**config.mk**
```make
export PLATFORM = ihp-sg13g2
export DESIGN_NAME = prng_req_arbiter
export DESIGN_NICKNAME = d
export VERILOG_FILES = /design/src/rtl/prng_req_arbiter.sv
export SDC_FILE = /design/constraint.sdc
export NUM_CORES = 1
export LEC_CHECK = 0
export ABC_AREA = 1
export BUFFER_PORTS_ARGS = -buffer_cell sg13g2_buf_4
export CAP_MARGIN = 20
export CORE_AREA = 22 22 502 505
export CTS_BUF_LIST = sg13g2_buf_2 sg13g2_buf_4 sg13g2_buf_8
export DETAILED_ROUTE_END_ITERATION = 8
export DIE_AREA = 0 0 524 527
export PLACE_DENSITY = 0.5
export SETUP_SLACK_MARGIN = 0.02
export SYNTH_ARGS = -nofsm -noshare
export SYNTH_HDL_FRONTEND = slang
export SYNTH_SLANG_ARGS = --single-unit
```
**constraint.sdc**
```tcl
create_clock -name clk -period 1.7 [get_ports clk]
set_input_delay 0.17 -clock clk [delete_from_list [all_inputs] [get_ports clk]]
set_output_delay 0.17 -clock clk [all_outputs]
set_load 0.1 [all_outputs]
```
**src/rtl/prng_req_arbiter.sv**
```systemverilog
// Seeding controller and round-robin arbiter for a shared 256-bit xorshift256 generator.
// Latches seeds, pulses the generator set, discards a warm-up run, then hands each
// generator word to at most one requester.
module prng_req_arbiter #(
  parameter int unsigned NREQ   = 4,
  parameter int unsigned WARMUP = 16,
  parameter logic [63:0] ZSUB   = 64'h9E37_79B9_7F4A_7C15
) (
  input  logic              clk,
  input  logic              rst,
  input  logic              reseed,
  input  logic [255:0]      seed_in1,
  input  logic [255:0]      seed_in2,
  output logic [255:0]      gen_seed1,
  output logic [255:0]      gen_seed2,
  output logic              gen_set,
  input  logic [255:0]      gen_result,
  input  logic [NREQ-1:0]   req,
  output logic [NREQ-1:0]   gnt,
  output logic [255:0]      rnd_data,
  output logic              seeded
);

  localparam int unsigned DW    = 256;
  localparam int unsigned LW    = 64;
  localparam int unsigned NLANE = DW / LW;
  localparam int unsigned PW    = $clog2(NREQ);
  localparam int unsigned CW    = 8;

  typedef enum logic [1:0] {
    S_IDLE  = 2'd0,
    S_SEED  = 2'd1,
    S_WARM  = 2'd2,
    S_SERVE = 2'd3
  } state_t;

  state_t          r_state;
  state_t          w_state_nxt;
  logic [CW-1:0]   r_cnt;
  logic [CW-1:0]   w_cnt_nxt;
  logic [PW-1:0]   r_rr;
  logic [PW-1:0]   w_rr_nxt;
  logic [PW-1:0]   w_k;
  logic [PW-1:0]   w_idx;
  logic [PW:0]     w_sum;
  logic [NREQ-1:0] w_elig;
  logic [NREQ-1:0] w_gnt_nxt;
  logic            w_found;
  logic            w_arb;
  logic [DW-1:0]   w_seed1_sub;

  // State register and warm-up counter
  always_ff @(posedge clk) begin
    if (rst) begin
      r_state <= S_IDLE;
      r_cnt   <= '0;
    end else begin
      r_state <= w_state_nxt;
      r_cnt   <= w_cnt_nxt;
    end
  end

  // Next-state logic; reseed restarts seeding from any state
  always_comb begin
    w_state_nxt = r_state;
    w_cnt_nxt   = r_cnt;
    if (reseed) begin
      w_state_nxt = S_SEED;
    end else begin
      case (r_state)
        S_IDLE: w_state_nxt = S_IDLE;
        S_SEED: begin
          if (WARMUP > 0) begin
            w_state_nxt = S_WARM;
            w_cnt_nxt   = CW'(WARMUP - 1);
          end else begin
            w_state_nxt = S_SERVE;
          end
        end
        S_WARM: begin
          if (r_cnt == '0) w_state_nxt = S_SERVE;
          else             w_cnt_nxt   = r_cnt - CW'(1);
        end
        S_SERVE: w_state_nxt = S_SERVE;
        default: w_state_nxt = S_IDLE;
      endcase
    end
  end

  // Output logic: zero-lane seed substitution and round-robin pick
  always_comb begin
    w_seed1_sub = seed_in1;
    for (int l = 0; l < int'(NLANE); l++) begin
      if ((seed_in1[l*LW +: LW] == '0) && (seed_in2[l*LW +: LW] == '0))
        w_seed1_sub[l*LW +: LW] = ZSUB;
    end

    // Last cycle's grantee is masked so a one-cycle-late req drop cannot double-grant
    w_elig    = req & ~gnt;
    w_gnt_nxt = '0;
    w_found   = 1'b0;
    w_idx     = '0;
    w_sum     = '0;
    w_k       = '0;
    for (int i = 0; i < int'(NREQ); i++) begin
      w_sum = {1'b0, r_rr} + (PW+1)'(i);
      if (w_sum >= (PW+1)'(NREQ)) w_sum = w_sum - (PW+1)'(NREQ);
      w_k = w_sum[PW-1:0];
      if (!w_found && w_elig[w_k]) begin
        w_found        = 1'b1;
        w_gnt_nxt[w_k] = 1'b1;
        w_idx          = w_k;
      end
    end
    w_rr_nxt = (w_idx == PW'(NREQ - 1)) ? '0 : w_idx + PW'(1);
    w_arb    = (r_state == S_SERVE) && !reseed && w_found;
  end

  // Output registers
  always_ff @(posedge clk) begin
    if (rst) begin
      gen_seed1 <= '0;
      gen_seed2 <= '0;
      gen_set   <= 1'b0;
      gnt       <= '0;
      rnd_data  <= '0;
      seeded    <= 1'b0;
      r_rr      <= '0;
    end else begin
      gen_set <= reseed;
      seeded  <= (w_state_nxt == S_SERVE);
      if (reseed) begin
        gen_seed1 <= w_seed1_sub;
        gen_seed2 <= seed_in2;
      end
      if (w_arb) begin
        gnt      <= w_gnt_nxt;
        rnd_data <= gen_result;
        r_rr     <= w_rr_nxt;
      end else begin
        gnt <= '0;
      end
    end
  end

endmodule
```
==> results of run 1 <==
what timing repair did:
item / 4_1_cts / 5_1_grt
hold buffers: 757 / 0
hold endpoints to repair: 757 / 0
endpoints found under the setup margin: 0 / 222
resized for setup: 0 / 26
worst min-delay path, stage by stage:
cell and delay (ps):
buf_4 80, nor2_1 70, nor2b_1 80, nor2_1 40
placed cells by master, fill, tap and decap left out, types with 4 or more instances in the layout:
cell	n
buf_4	1574
tiehi	786
dfrbpq_1	785
o21ai_1	773
dlygate4sd3_1	756
inv_1	641
a21oi_1	625
buf_1	408
nor2_1	368
buf_8	162
nor2b_1	153
nor4_1	91
buf_2	62
nand2_1	49
nand4_1	33
nand3_1	29
nand2_2	17
nor3_1	13
nor4_2	9
a21oi_2	7
nor2_2	6
or2_1	4
and2_1	4
layer usage:
metal | GRT usage, % | vias to the layer above | share of wire, %
Metal5 | 0.1944 | - | 0.56
Metal4 | 0.5500 | 80 | 3.1
Metal3 | 26.14 | 1096 | 53
Metal2 | 27.59 | 19020 | 43
Metal1 | - | 19570 | -
through the flow:
step                      std cells  util, %
after CTS                      7370    47.66
after detailed placement       6477    40.95
after global routing           7371    47.73
after floorplan                4685        -
after global placement         6473    40.93
final                          7372    47.73
power by group:
part / internal (mW) / switching [mW]
Clock: 5.59 / 5.22
Combinational: 3.17 / 5.53
Sequential: 25.9 / 0.393
Yosys cell counts:
| cell | count | area [um2] |
|---|---|---|
| inv_4 | 1 | 10.89 |
| or2_1 | 4 | 36.29 |
| buf_1 | 202 | 1466 |
| nand2_1 | 51 | 370.1 |
| inv_2 | 1 | 7.258 |
| dfrbpq_1 | 786 | 38510 |
| a21oi_2 | 7 | 101.6 |
| nand2b_2 | 1 | 14.52 |
| inv_1 | 636 | 3462 |
| and3_1 | 1 | 12.70 |
| nand3_1 | 29 | 263.1 |
| nor3_2 | 2 | 32.66 |
| nor2b_1 | 153 | 1388 |
| nor2_1 | 369 | 2678 |
| nand2_2 | 15 | 163.3 |
| tiehi | 1 | 7.258 |
| buf_4 | 13 | 188.7 |
| o21ai_1 | 773 | 7013 |
| nor2b_2 | 1 | 12.70 |
| nand4_1 | 33 | 359.3 |
| nor4_1 | 100 | 1089 |
| buf_8 | 34 | 802.0 |
| xnor2_1 | 3 | 43.55 |
| nor3_1 | 14 | 127.0 |
| buf_2 | 34 | 308.4 |
| buf_16 | 2 | 90.72 |
| a21oi_1 | 625 | 5670 |
| and2_1 | 4 | 36.29 |
| nor2_2 | 5 | 54.43 |
path summary, 6_finish.rpt:
check / from / endpoint / slack [ps] / cells after the start
worst max-delay path: seed_in2[233] / gen_seed1[204]$_SDFFE_PP0P_ / -110 / 12
worst min-delay path: seed_in1[19] / gen_seed1[19]$_SDFFE_PP0P_ / 80 / 4
worst max register to register: r_rr[0]$_SDFFE_PP0P_ / rnd_data[195]$_SDFFE_PP0P_ / 150 / 12
worst min register to register: rnd_data[66]$_SDFFE_PP0P_ / rnd_data[66]$_SDFFE_PP0P_ / 290 / 2
cell families after synthesis:
kind of cell / Yosys count / share of synthesized area, %
flops: 786 / 59.87
xor+xnor: 3 / 0.06771
compound gates: 1405 / 19.88
simple gates: 782 / 10.32
other cells: 1 / 0.01128
buf+inv: 923 / 9.852
flip-flops by register name, summed over array words and instances (netlist names):
name,flops
rnd_data,256
gnt,4
seeded,1
r_cnt,8
gen_set,1
gen_seed1,256
r_rr,2
r_state,2
gen_seed2,256
area by class of cell:
cell class	instances	area (um2)
inverter	638	3480
antenna	2	10.89
sequential	786	38510
fill	13370	120300
tie	786	5704
clock inverter	7	48.99
clock buffer	129	3043
timing repair buffer	2834	39510
multi-input combinational	2190	19580
==> run_results.csv, run 1 <==
group,metric,value,unit
timing,finalHoldViolations,0,
drt,wl_per_cell,41.03,um
synthesis,yosysWarningCount,1,
grt,grt.total_usage,13.62,%
synthesis,synth.yosys.seq_area_share,59.87,%
critical_path,crit_family,"simple AND/OR/NAND/NOR gates",
drt,drtIter0Drc,2446,
place,pre_cts_slack,-373.4,ps
drt,wl_metal2,130000,um
drt,drtPass1Iterations,5,
outcome,violations,"max-fanout violations, negative setup slack",
power_and_ir_drop,vdd_ir_drop_max,11.85,mV
grt,grt_start_max_net_pins,17,
timing,min_period,1808,ps
timing,post-route-period-util,106.3,%
critical_path,slowest_delay,630,ps
flow_run,cap_violations,0,
floorplan,io_pins,1549,
critical_path,crit_chain,"dlygate4sd3_1 -> buf_4 -> nor4_2 -> nand4_1 -> nor2_1 -> buf_1 -> nand2_2 -> nor2_2 -> buf_8 -> buf_2 -> nor2b_1 -> nor2_1",
drt,drt-vias-per-instance,5.394,
floorplan,well_tap_count,0,
floorplan,coreArea,0.2302,mm2
clocking,cts.clk_slew.worst_paths,30,ps
synthesis,synth_area,0.06431,mm2
timing,rsz0062_at_grt,"true",
critical_path,startpoint_type,"input port",
floorplan,initial_utilization,27.94,%
timing,slew-limit-headroom,70.56,%
drt,vias,39760,
timing,fin_tns_setup,-3515,ps
power_and_ir_drop,pwr_density_cell,417.3,mW/mm2
place,port_buffers,1548,
timing,finalSetupViolations,51,
place,place_area,0.09426,mm2
place,globalplace.congestion,0.6945,
synthesis,syn_inst,3900,
synthesis,avgSynthCellArea,16.49,um2
timing,drv_fanout,1,
timing,worstMarginPinSlew,738.1,ps
final_layout,design_area,0.1099,mm2
final_layout,layout-drive-gt1-share,25.06,%
floorplan,rows,127,
clocking,numCtsBuffers,117,
critical_path,crit_required,2000,ps
synthesis,synth_seq_cells,786,
drt,metal3_length,161400,um
critical_path,path_class,"in2reg",
clocking,cts_setup_buffers,0,
clocking,clk_latency,430,ps
grt,antenna_found_initial,21,
drt,drc,0,
power_and_ir_drop,totalPowerFinal,45.86,mW
grt,grt_pass1_wl,398000,um
critical_path,cp_common_cell,"nor2_1",
clocking,htreeDepth,4,
floorplan,dieArea,0.2761,mm2
grt,grt-ovfl-total,0,
clocking,clockBufferDepth,3,
drt,drt-total-wl,302500,um
critical_path,crit_path_max_fanout,6,
timing,hold_slack,84.19,ps
drt,postRouteAntennaNets,0,
floorplan,die_h,527,um
synthesis,synth_cell_types,29,
min_path,hold_class,"in2reg",
critical_path,slowest_stage,"nand4_1",
final_layout,final_nets,8128,
timing,slew_violations,0,
critical_path,end_kind,"flop",
critical_path,cp.arrival,2110,ps
clocking,cts_tree,"built",
critical_path,path_buf_inv,5,
power_and_ir_drop,power.leakage,8450,nW
final_layout,area_delta_synth_final,70.86,%
place,dp_hpwl,258300,um
clocking,cts_root_buf,"buf_8",
timing,fmax,553.2,MHz
drt,dr_wl_metal4,9392,um
outcome,status,"finished with violations",
clocking,cts.sinks,786,
grt,grt_pass1_vias,41820,
floorplan,die_x,524,um
timing,layout_setup_ws,-107.6,ps
timing,skew,11.45,ps
Note: power is estimated with default switching activity, not from simulation.
==> run 2, diff against run 1 <==
--- a/config.mk
+++ b/config.mk
@@ -5,14 +5,14 @@
 export SDC_FILE = /design/constraint.sdc
 export NUM_CORES = 1
 export LEC_CHECK = 0
-export ABC_AREA = 1
 export BUFFER_PORTS_ARGS = -buffer_cell sg13g2_buf_4
 export CAP_MARGIN = 20
-export CORE_AREA = 22 22 502 505
+export CORE_AREA = 22 22 504 507
 export CTS_BUF_LIST = sg13g2_buf_2 sg13g2_buf_4 sg13g2_buf_8
 export DETAILED_ROUTE_END_ITERATION = 8
-export DIE_AREA = 0 0 524 527
+export DIE_AREA = 0 0 526 529
 export PLACE_DENSITY = 0.5
+export REMOVE_ABC_BUFFERS = 1
 export SETUP_SLACK_MARGIN = 0.02
 export SYNTH_ARGS = -nofsm -noshare
 export SYNTH_HDL_FRONTEND = slang
==> run 2 against run 1 <==
  * The flow still finishes with violations (max-fanout violations, negative setup slack)
  * Final cell count is 3.3% lower
  * Final area increased by 0.79%
  * Die area increased by 0.76%
  * Sequential power is essentially flat
==> run_results.csv, run 2 <==
group,metric,value,unit
outcome,status,"finished with violations",
drt,drtPass1Iterations,5,
critical_path,slowest_delay,470,ps
place,port_buffers,1548,
power_and_ir_drop,power.leakage,8603,nW
critical_path,crit_chain,"buf_16 -> nor4_2 -> buf_2 -> nand4_1 -> nor4_2 -> buf_8 -> buf_16 -> buf_16 -> a21oi_2 -> a21oi_2",
synthesis,synth.yosys.seq_area_share,58.95,%
critical_path,cp_common_cell,"buf_16",
clocking,cts.sinks,786,
synthesis,synth_common_cells,"nand2_1, dfrbpq_1, a21oi_1",
timing,rsz0062_at_grt,"true",
synthesis,synth_seq_cells,786,
timing,slew_violations,0,
min_path,hold_class,"in2reg",
power_and_ir_drop,vdd_ir_drop_max,14.14,mV
final_layout,area_delta_synth_final,69.57,%
floorplan,io_pins,1549,
final_layout,reg.largest.list,"gen_seed1 (256), gen_seed2 (256), rnd_data (256)",
synthesis,synth_area,0.06531,mm2
clocking,numCtsBuffers,117,
synthesis,yosysTopAreaCell,"dfrbpq_1",
critical_path,startpoint_type,"input port",
drt,drt-total-wl,287900,um
timing,min_period,1780,ps
power_and_ir_drop,totalPowerFinal,44.70,mW
synthesis,synth_ff_type,"dfrbpq_1",
timing,post-route-period-util,104.7,%
critical_path,crit_family,"simple AND/OR/NAND/NOR gates",
timing,finalSetupViolations,38,
synthesis,synth_top_area_share,58.95,%
synthesis,synth_cell_types,31,
timing,skew,9.555,ps
synthesis,syn_inst,3664,
floorplan,coreArea,0.2332,mm2
clocking,clk_latency,430,ps
grt,grt-ovfl-total,0,
clocking,clockBufferDepth,3,
grt,grt_pass1_wl,383000,um
drt,postRouteAntennaNets,0,
synthesis,yosysWarningCount,1,
place,dp_hpwl,243900,um
floorplan,die_h,529,um
timing,drv_fanout,1,
synthesis,synth_most_common_cell,"nand2_1",
drt,drtIter0Drc,2171,
grt,grt_start_max_net_pins,17,
critical_path,cp.arrival,2080,ps
clocking,cts_root_buf,"buf_8",
floorplan,rows,128,
critical_path,crit_path_max_fanout,7,
floorplan,dieArea,0.2783,mm2
final_layout,final_common_cell,"buf_4",
grt,grt_pass1_vias,41070,
critical_path,crit_required,2000,ps
floorplan,well_tap_count,0,
critical_path,path_class,"in2reg",
floorplan,initial_utilization,28.01,%
drt,wl_per_cell,40.38,um
timing,fmax,561.8,MHz
drt,drc,0,
synthesis,synthTopCellsByArea,"dfrbpq_1, a21oi_1, nand2_1, nand2b_1, a21oi_2",
grt,antenna_found_initial,7,
clocking,cts.clk_slew.worst_paths,40,ps
timing,slew-limit-headroom,78.22,%
drt,vias,38610,
place,place_area,0.09470,mm2
clocking,cts_tree,"built",
grt,grt.total_usage,12.86,%
timing,finalHoldViolations,0,
place,globalplace.congestion,0.6753,
final_layout,design_area,0.1108,mm2
flow_run,cap_violations,0,
clocking,htreeDepth,4,
critical_path,end_kind,"flop",
timing,layout_setup_ws,-79.86,ps
critical_path,path_buf_inv,5,
final_layout,final_cell_mix,"buf_4, nand2_1, dfrbpq_1, tiehi, dlygate4sd3_1",
power_and_ir_drop,pwr_density_cell,403.6,mW/mm2
drt,drt-vias-per-instance,5.416,
final_layout,final_nets,7883,
timing,worstMarginPinSlew,546.2,ps
floorplan,die_x,526,um
outcome,violations,"max-fanout violations, negative setup slack",
final_layout,layout-drive-gt1-share,28.04,%
synthesis,avgSynthCellArea,17.83,um2
critical_path,slowest_stage,"nor4_2",
## run 2: changes by cell type after synthesis, sizes merged, moves of 4 or more
cell / before / now
o21ai: 773 / 161
nor2b: 154 / 5
nand3: 29 / 1
nor2: 374 / 12
inv: 638 / 8
nor3: 16 / 10
buf: 285 / 308
nand2: 66 / 881
a21oi: 632 / 928
a22oi: 0 / 4
nand2b: 1 / 367
nor4: 100 / 137
a221oi: 0 / 4
or2: 4 / 0
## run 2: final cells by class
class	instances	area, um2
diodes	1	5.443
repair buffers	2848	40180
multi-input cells	2561	23220
clock inverters	10	61.69
inverters	8	43.55
tie cells	786	5704
flip-flops and latches	786	38510
fillers	13520	122400
clock buffers	129	3043
## run 2: metrics by stage
stage	setup slack, ps	instances	hold slack, ps	utilization (%)	TNS (ps)
after global placement	-1238	6217	275.2	40.61	-51310
after global routing	-178.9	7129	4.550	47.50	-5567
final	-79.86	7129	65.17	47.50	-1389
after detailed placement	-1206	6218	275.4	40.61	-49310
after floorplan	-2795	4141	222.7	-	-729440
after CTS	-133.0	7114	1.401	47.35	-3735
## run 2: cell families (layout without fill, tap and decap cells)
group | Yosys count | in the layout | synth area share [%]
and+or+nand+nor | 1460 | 1460 | 18.58
AOI/OAI and AO/OA | 1098 | 1098 | 16.64
DFF | 786 | 786 | 58.95
buffers and inverters | 316 | 2995 | 5.728
muxes | 3 | 3 | 0.08334
other | 1 | 787 | 0.01111
## run 2: what timing repair did
| item | 4_1_cts | 5_1_grt |
|---|---|---|
| endpoints found under the setup margin | 38 | 80 |
| pin swaps | 21 | 5 |
| gates resized for setup | 27 | 18 |
| hold endpoints to repair | 755 | 14 |
| hold buffers | 755 | 13 |
| setup buffers | 2 | 1 |
## run 2: final timing paths
path	start	endpoint	slack, ps	cells after the start
worst min register to register	r_cnt[7]$_SDFFE_PP0P_	r_cnt[7]$_SDFFE_PP0P_	290	2
worst max-delay path	seed_in2[155]	gen_seed1[188]$_SDFFE_PP0P_	-80	10
worst max register to register	r_state[1]$_SDFF_PP0_	rnd_data[118]$_SDFFE_PP0P_	190	9
worst min-delay path	seed_in2[143]	gen_seed2[143]$_SDFFE_PP0P_	70	3
## run 2: worst min-delay path, delay by kind of cell
family | cells | cell delay, ps
buffers and inverters | 1 | 60
AND/OR/NAND/NOR | 1 | 120
AO/OA/AOI/OAI | 1 | 90
## run 2: metal layers
layer	part of all wire, %	track usage [%]	wire, um	vias up
Metal5	0.33	0.1348	936	-
Metal4	2.4	0.4156	7039	26
Metal3	53	24.99	153800	762
Metal2	44	25.85	126100	18610
Metal1	-	-	-	19210
## run 2: power by group
part           internal, mW  switching [mW]
Combinational          3.06            4.72
Sequential             25.8           0.298
Clock                  5.59            5.22
==> run 3, diff against run 2 <==
--- a/config.mk
+++ b/config.mk
@@ -7,11 +7,13 @@
 export LEC_CHECK = 0
 export BUFFER_PORTS_ARGS = -buffer_cell sg13g2_buf_4
 export CAP_MARGIN = 20
-export CORE_AREA = 22 22 504 507
+export CELL_PAD_IN_SITES_DETAIL_PLACEMENT = 1
+export CELL_PAD_IN_SITES_GLOBAL_PLACEMENT = 2
+export CORE_AREA = 22 22 503 506
 export CTS_BUF_LIST = sg13g2_buf_2 sg13g2_buf_4 sg13g2_buf_8
 export DETAILED_ROUTE_END_ITERATION = 8
-export DIE_AREA = 0 0 526 529
-export PLACE_DENSITY = 0.5
+export DIE_AREA = 0 0 525 528
+export PLACE_DENSITY = 0.73
 export REMOVE_ABC_BUFFERS = 1
 export SETUP_SLACK_MARGIN = 0.02
 export SYNTH_ARGS = -nofsm -noshare
==> run 3 against run 2 <==
  * The flow finishes with violations (max-fanout violations)
  * First-iteration DRC count down 2.4%
  * Largest cell class unchanged
  * Count of clock-buffer cells in the layout unchanged
  * Global-route usage up 1.1 points
  * Sequential power about the same
  * Largest power group unchanged
  * Critical path depth down 1
==> run_results.csv, run 3 (synthesized netlist as in run 2, its figures left out) <==
group,metric,value,unit
outcome,status,"finished with violations",
outcome,violations,"max-fanout violations",
final_layout,layout-drive-gt1-share,27.93,%
floorplan,well_tap_count,0,
place,dp_hpwl,259400,um
final_layout,fillers,15410,
critical_path,path_class,"in2reg",
place,port_buffers,1548,
timing,finalSetupViolations,0,
floorplan,initial_utilization,28.32,%
timing,skew,13.68,ps
floorplan,die_x,525,um
critical_path,crit_required,2000,ps
timing,slew-limit-headroom,79.40,%
flow_run,cap_violations,0,
critical_path,r2r-start,"gnt[0]$_SDFF_PP0_",
critical_path,reg2reg_to,"rnd_data[180]$_SDFFE_PP0P_",
timing,finalHoldViolations,0,
drt,drtPass1Iterations,5,
clocking,cts_root_buf,"buf_8",
grt,grt_start_max_net_pins,17,
grt,use_metal2,29.95,%
clocking,clk_latency,430,ps
critical_path,endpoint,"gen_seed1[165]$_SDFFE_PP0P_",
drt,drtIter0Drc,2119,
critical_path,startpoint_type,"input port",
critical_path,crit_path_max_fanout,8,
place,place_area,0.09448,mm2
clocking,cts_tree,"built",
critical_path,critical_path.startpoint,"seed_in1[144]",
place,globalplace.congestion,0.6754,
timing,drv_fanout,1,
min_path,hold_class,"in2reg",
clocking,numCtsBuffers,116,
final_layout,final_cell_mix,"buf_4, nand2_1, dfrbpq_1, tiehi, dlygate4sd3_1",
power_and_ir_drop,pwr_density_cell,406.3,mW/mm2
timing,slew_violations,0,
final_layout,num_antenna_cells,0,
drt,postRouteAntennaNets,0,
grt,grt_util_metal3,25.99,%
clocking,cts.clk_slew.worst_paths,40,ps
floorplan,rows,127,
grt,metal4_usage,0.2261,%
critical_path,cp.arrival,1960,ps
drt,wl_per_cell,43.64,um
floorplan,die_h,528,um
timing,fmax,601.6,MHz
grt,grt.total_usage,13.98,%
final_layout,reg.largest.list,"gen_seed1 (256), gen_seed2 (256), rnd_data (256)",
critical_path,r2r_cells,8,
final_layout,design_area,0.1102,mm2
critical_path,end_kind,"flop",
final_layout,area_delta_synth_final,68.72,%
timing,min_period,1662,ps
timing,post-route-period-util,97.78,%
drt,drt-vias-per-instance,5.494,
drt,vias,39090,
final_layout,postLayoutCoreUtil,47.78,%
clocking,clockBufferDepth,3,
drt,drc,0,
grt,antenna_found_initial,23,
clocking,cts.sinks,786,
power_and_ir_drop,power.leakage,7849,nW
grt,busiest_layer,"Metal2",
floorplan,dieArea,0.2772,mm2
grt,grt-ovfl-total,0,
grt,grt_pass1_wl,413500,um
clocking,cts_setup_buffers,0,
grt,grt_pass1_vias,42600,
floorplan,coreArea,0.2307,mm2
timing,rsz0062_at_grt,"false",
final_layout,final_nets,7873,
clocking,htreeDepth,4,
floorplan,io_pins,1549,
drt,drt-total-wl,310500,um
power_and_ir_drop,vdd_ir_drop_max,17.14,mV
critical_path,rrSetupSlack,140,ps
final_layout,final_common_cell,"buf_4",
timing,worstMarginPinSlew,516.6,ps
## run 3: cell types whose count changed in the layout (fill, tap and decap cells not counted), moves of 2 or more
cell / delta
buf_1: -27
buf_2: +20
a21oi_1: +19
a21oi_2: -19
buf_16: -10
buf_4: +8
buf_8: -5
dlygate4sd3_1: +5
inv_1: -2
nor4_1: +2
nor4_2: -2
## run 3: worst min path at each step
stage,start,to,slack (ps),cells past startpoint
2_1_floorplan,rst,gen_seed1[102]$_SDFFE_PP0P_,220,1
6_report,req[1],gnt[2]$_SDFF_PP0_,110,4
4_1_cts,req[1],gnt[2]$_SDFF_PP0_,40,4
5_1_grt,req[1],gnt[2]$_SDFF_PP0_,7,4
3_3_place_gp,r_cnt[7]$_SDFFE_PP0P_,r_cnt[7]$_SDFFE_PP0P_,280,2
3_5_place_dp,r_cnt[7]$_SDFFE_PP0P_,r_cnt[7]$_SDFFE_PP0P_,280,2
## run 3: layout make-up
| type | instances | area, um2 | share of cell area (%) |
|---|---|---|---|
| clock buffers | 129 | 3043 | 2.761 |
| inverters | 8 | 43.55 | 0.03951 |
| multi-input cells | 2561 | 23080 | 20.95 |
| repair buffers | 2839 | 39790 | 36.11 |
| clock inverters | 6 | 32.66 | 0.02964 |
| flip-flops and latches | 786 | 38510 | 34.94 |
| tie cells | 786 | 5704 | 5.176 |
## run 3: timing repair
item,4_1_cts,5_1_grt
hold buffers,773,0
endpoints found under the setup margin,0,59
gates resized for setup,0,2
hold endpoints to repair,771,0
## run 3: critical path, stage by stage
cell	delay, ps
dlygate4sd3_1	370
buf_4	80
nor4_1	280
nand4_1	300
nor4_2	240
buf_4	180
buf_2	160
a21oi_1	100
a21oi_1	90
## run 3: stage by stage
| stage | instances | TNS (ps) | worst slack [ps] | power [mW] | hold WS, ps |
|---|---|---|---|---|---|
| finish | 7115 | 0 | 37.81 | 44.78 | 112.4 |
| global route | 7115 | 0 | 28.35 | 45.95 | 7.349 |
| CTS | 7115 | 0 | 21.43 | 44.78 | 36.73 |
| detailed placement | 6207 | -21740 | -474.1 | 32.85 | 280.7 |
| global placement | 6205 | -23850 | -493.7 | 32.81 | 278.3 |
| floorplan | 4141 | -729440 | -2795 | 29.59 | 222.7 |
## run 3: metal layers
metal	up-vias	wire length, um
Metal5	-	528
Metal1	19200	-
Metal3	757	159700
Metal4	55	6576
Metal2	19080	143700
## run 3: report_power, final
group | total [mW] | internal (mW) | switching, mW
Clock | 10.8 | 5.58 | 5.20
Sequential | 26.1 | 25.8 | 0.302
Combinational | 7.88 | 3.07 | 4.82
Total | 44.8 | 34.5 | 10.3
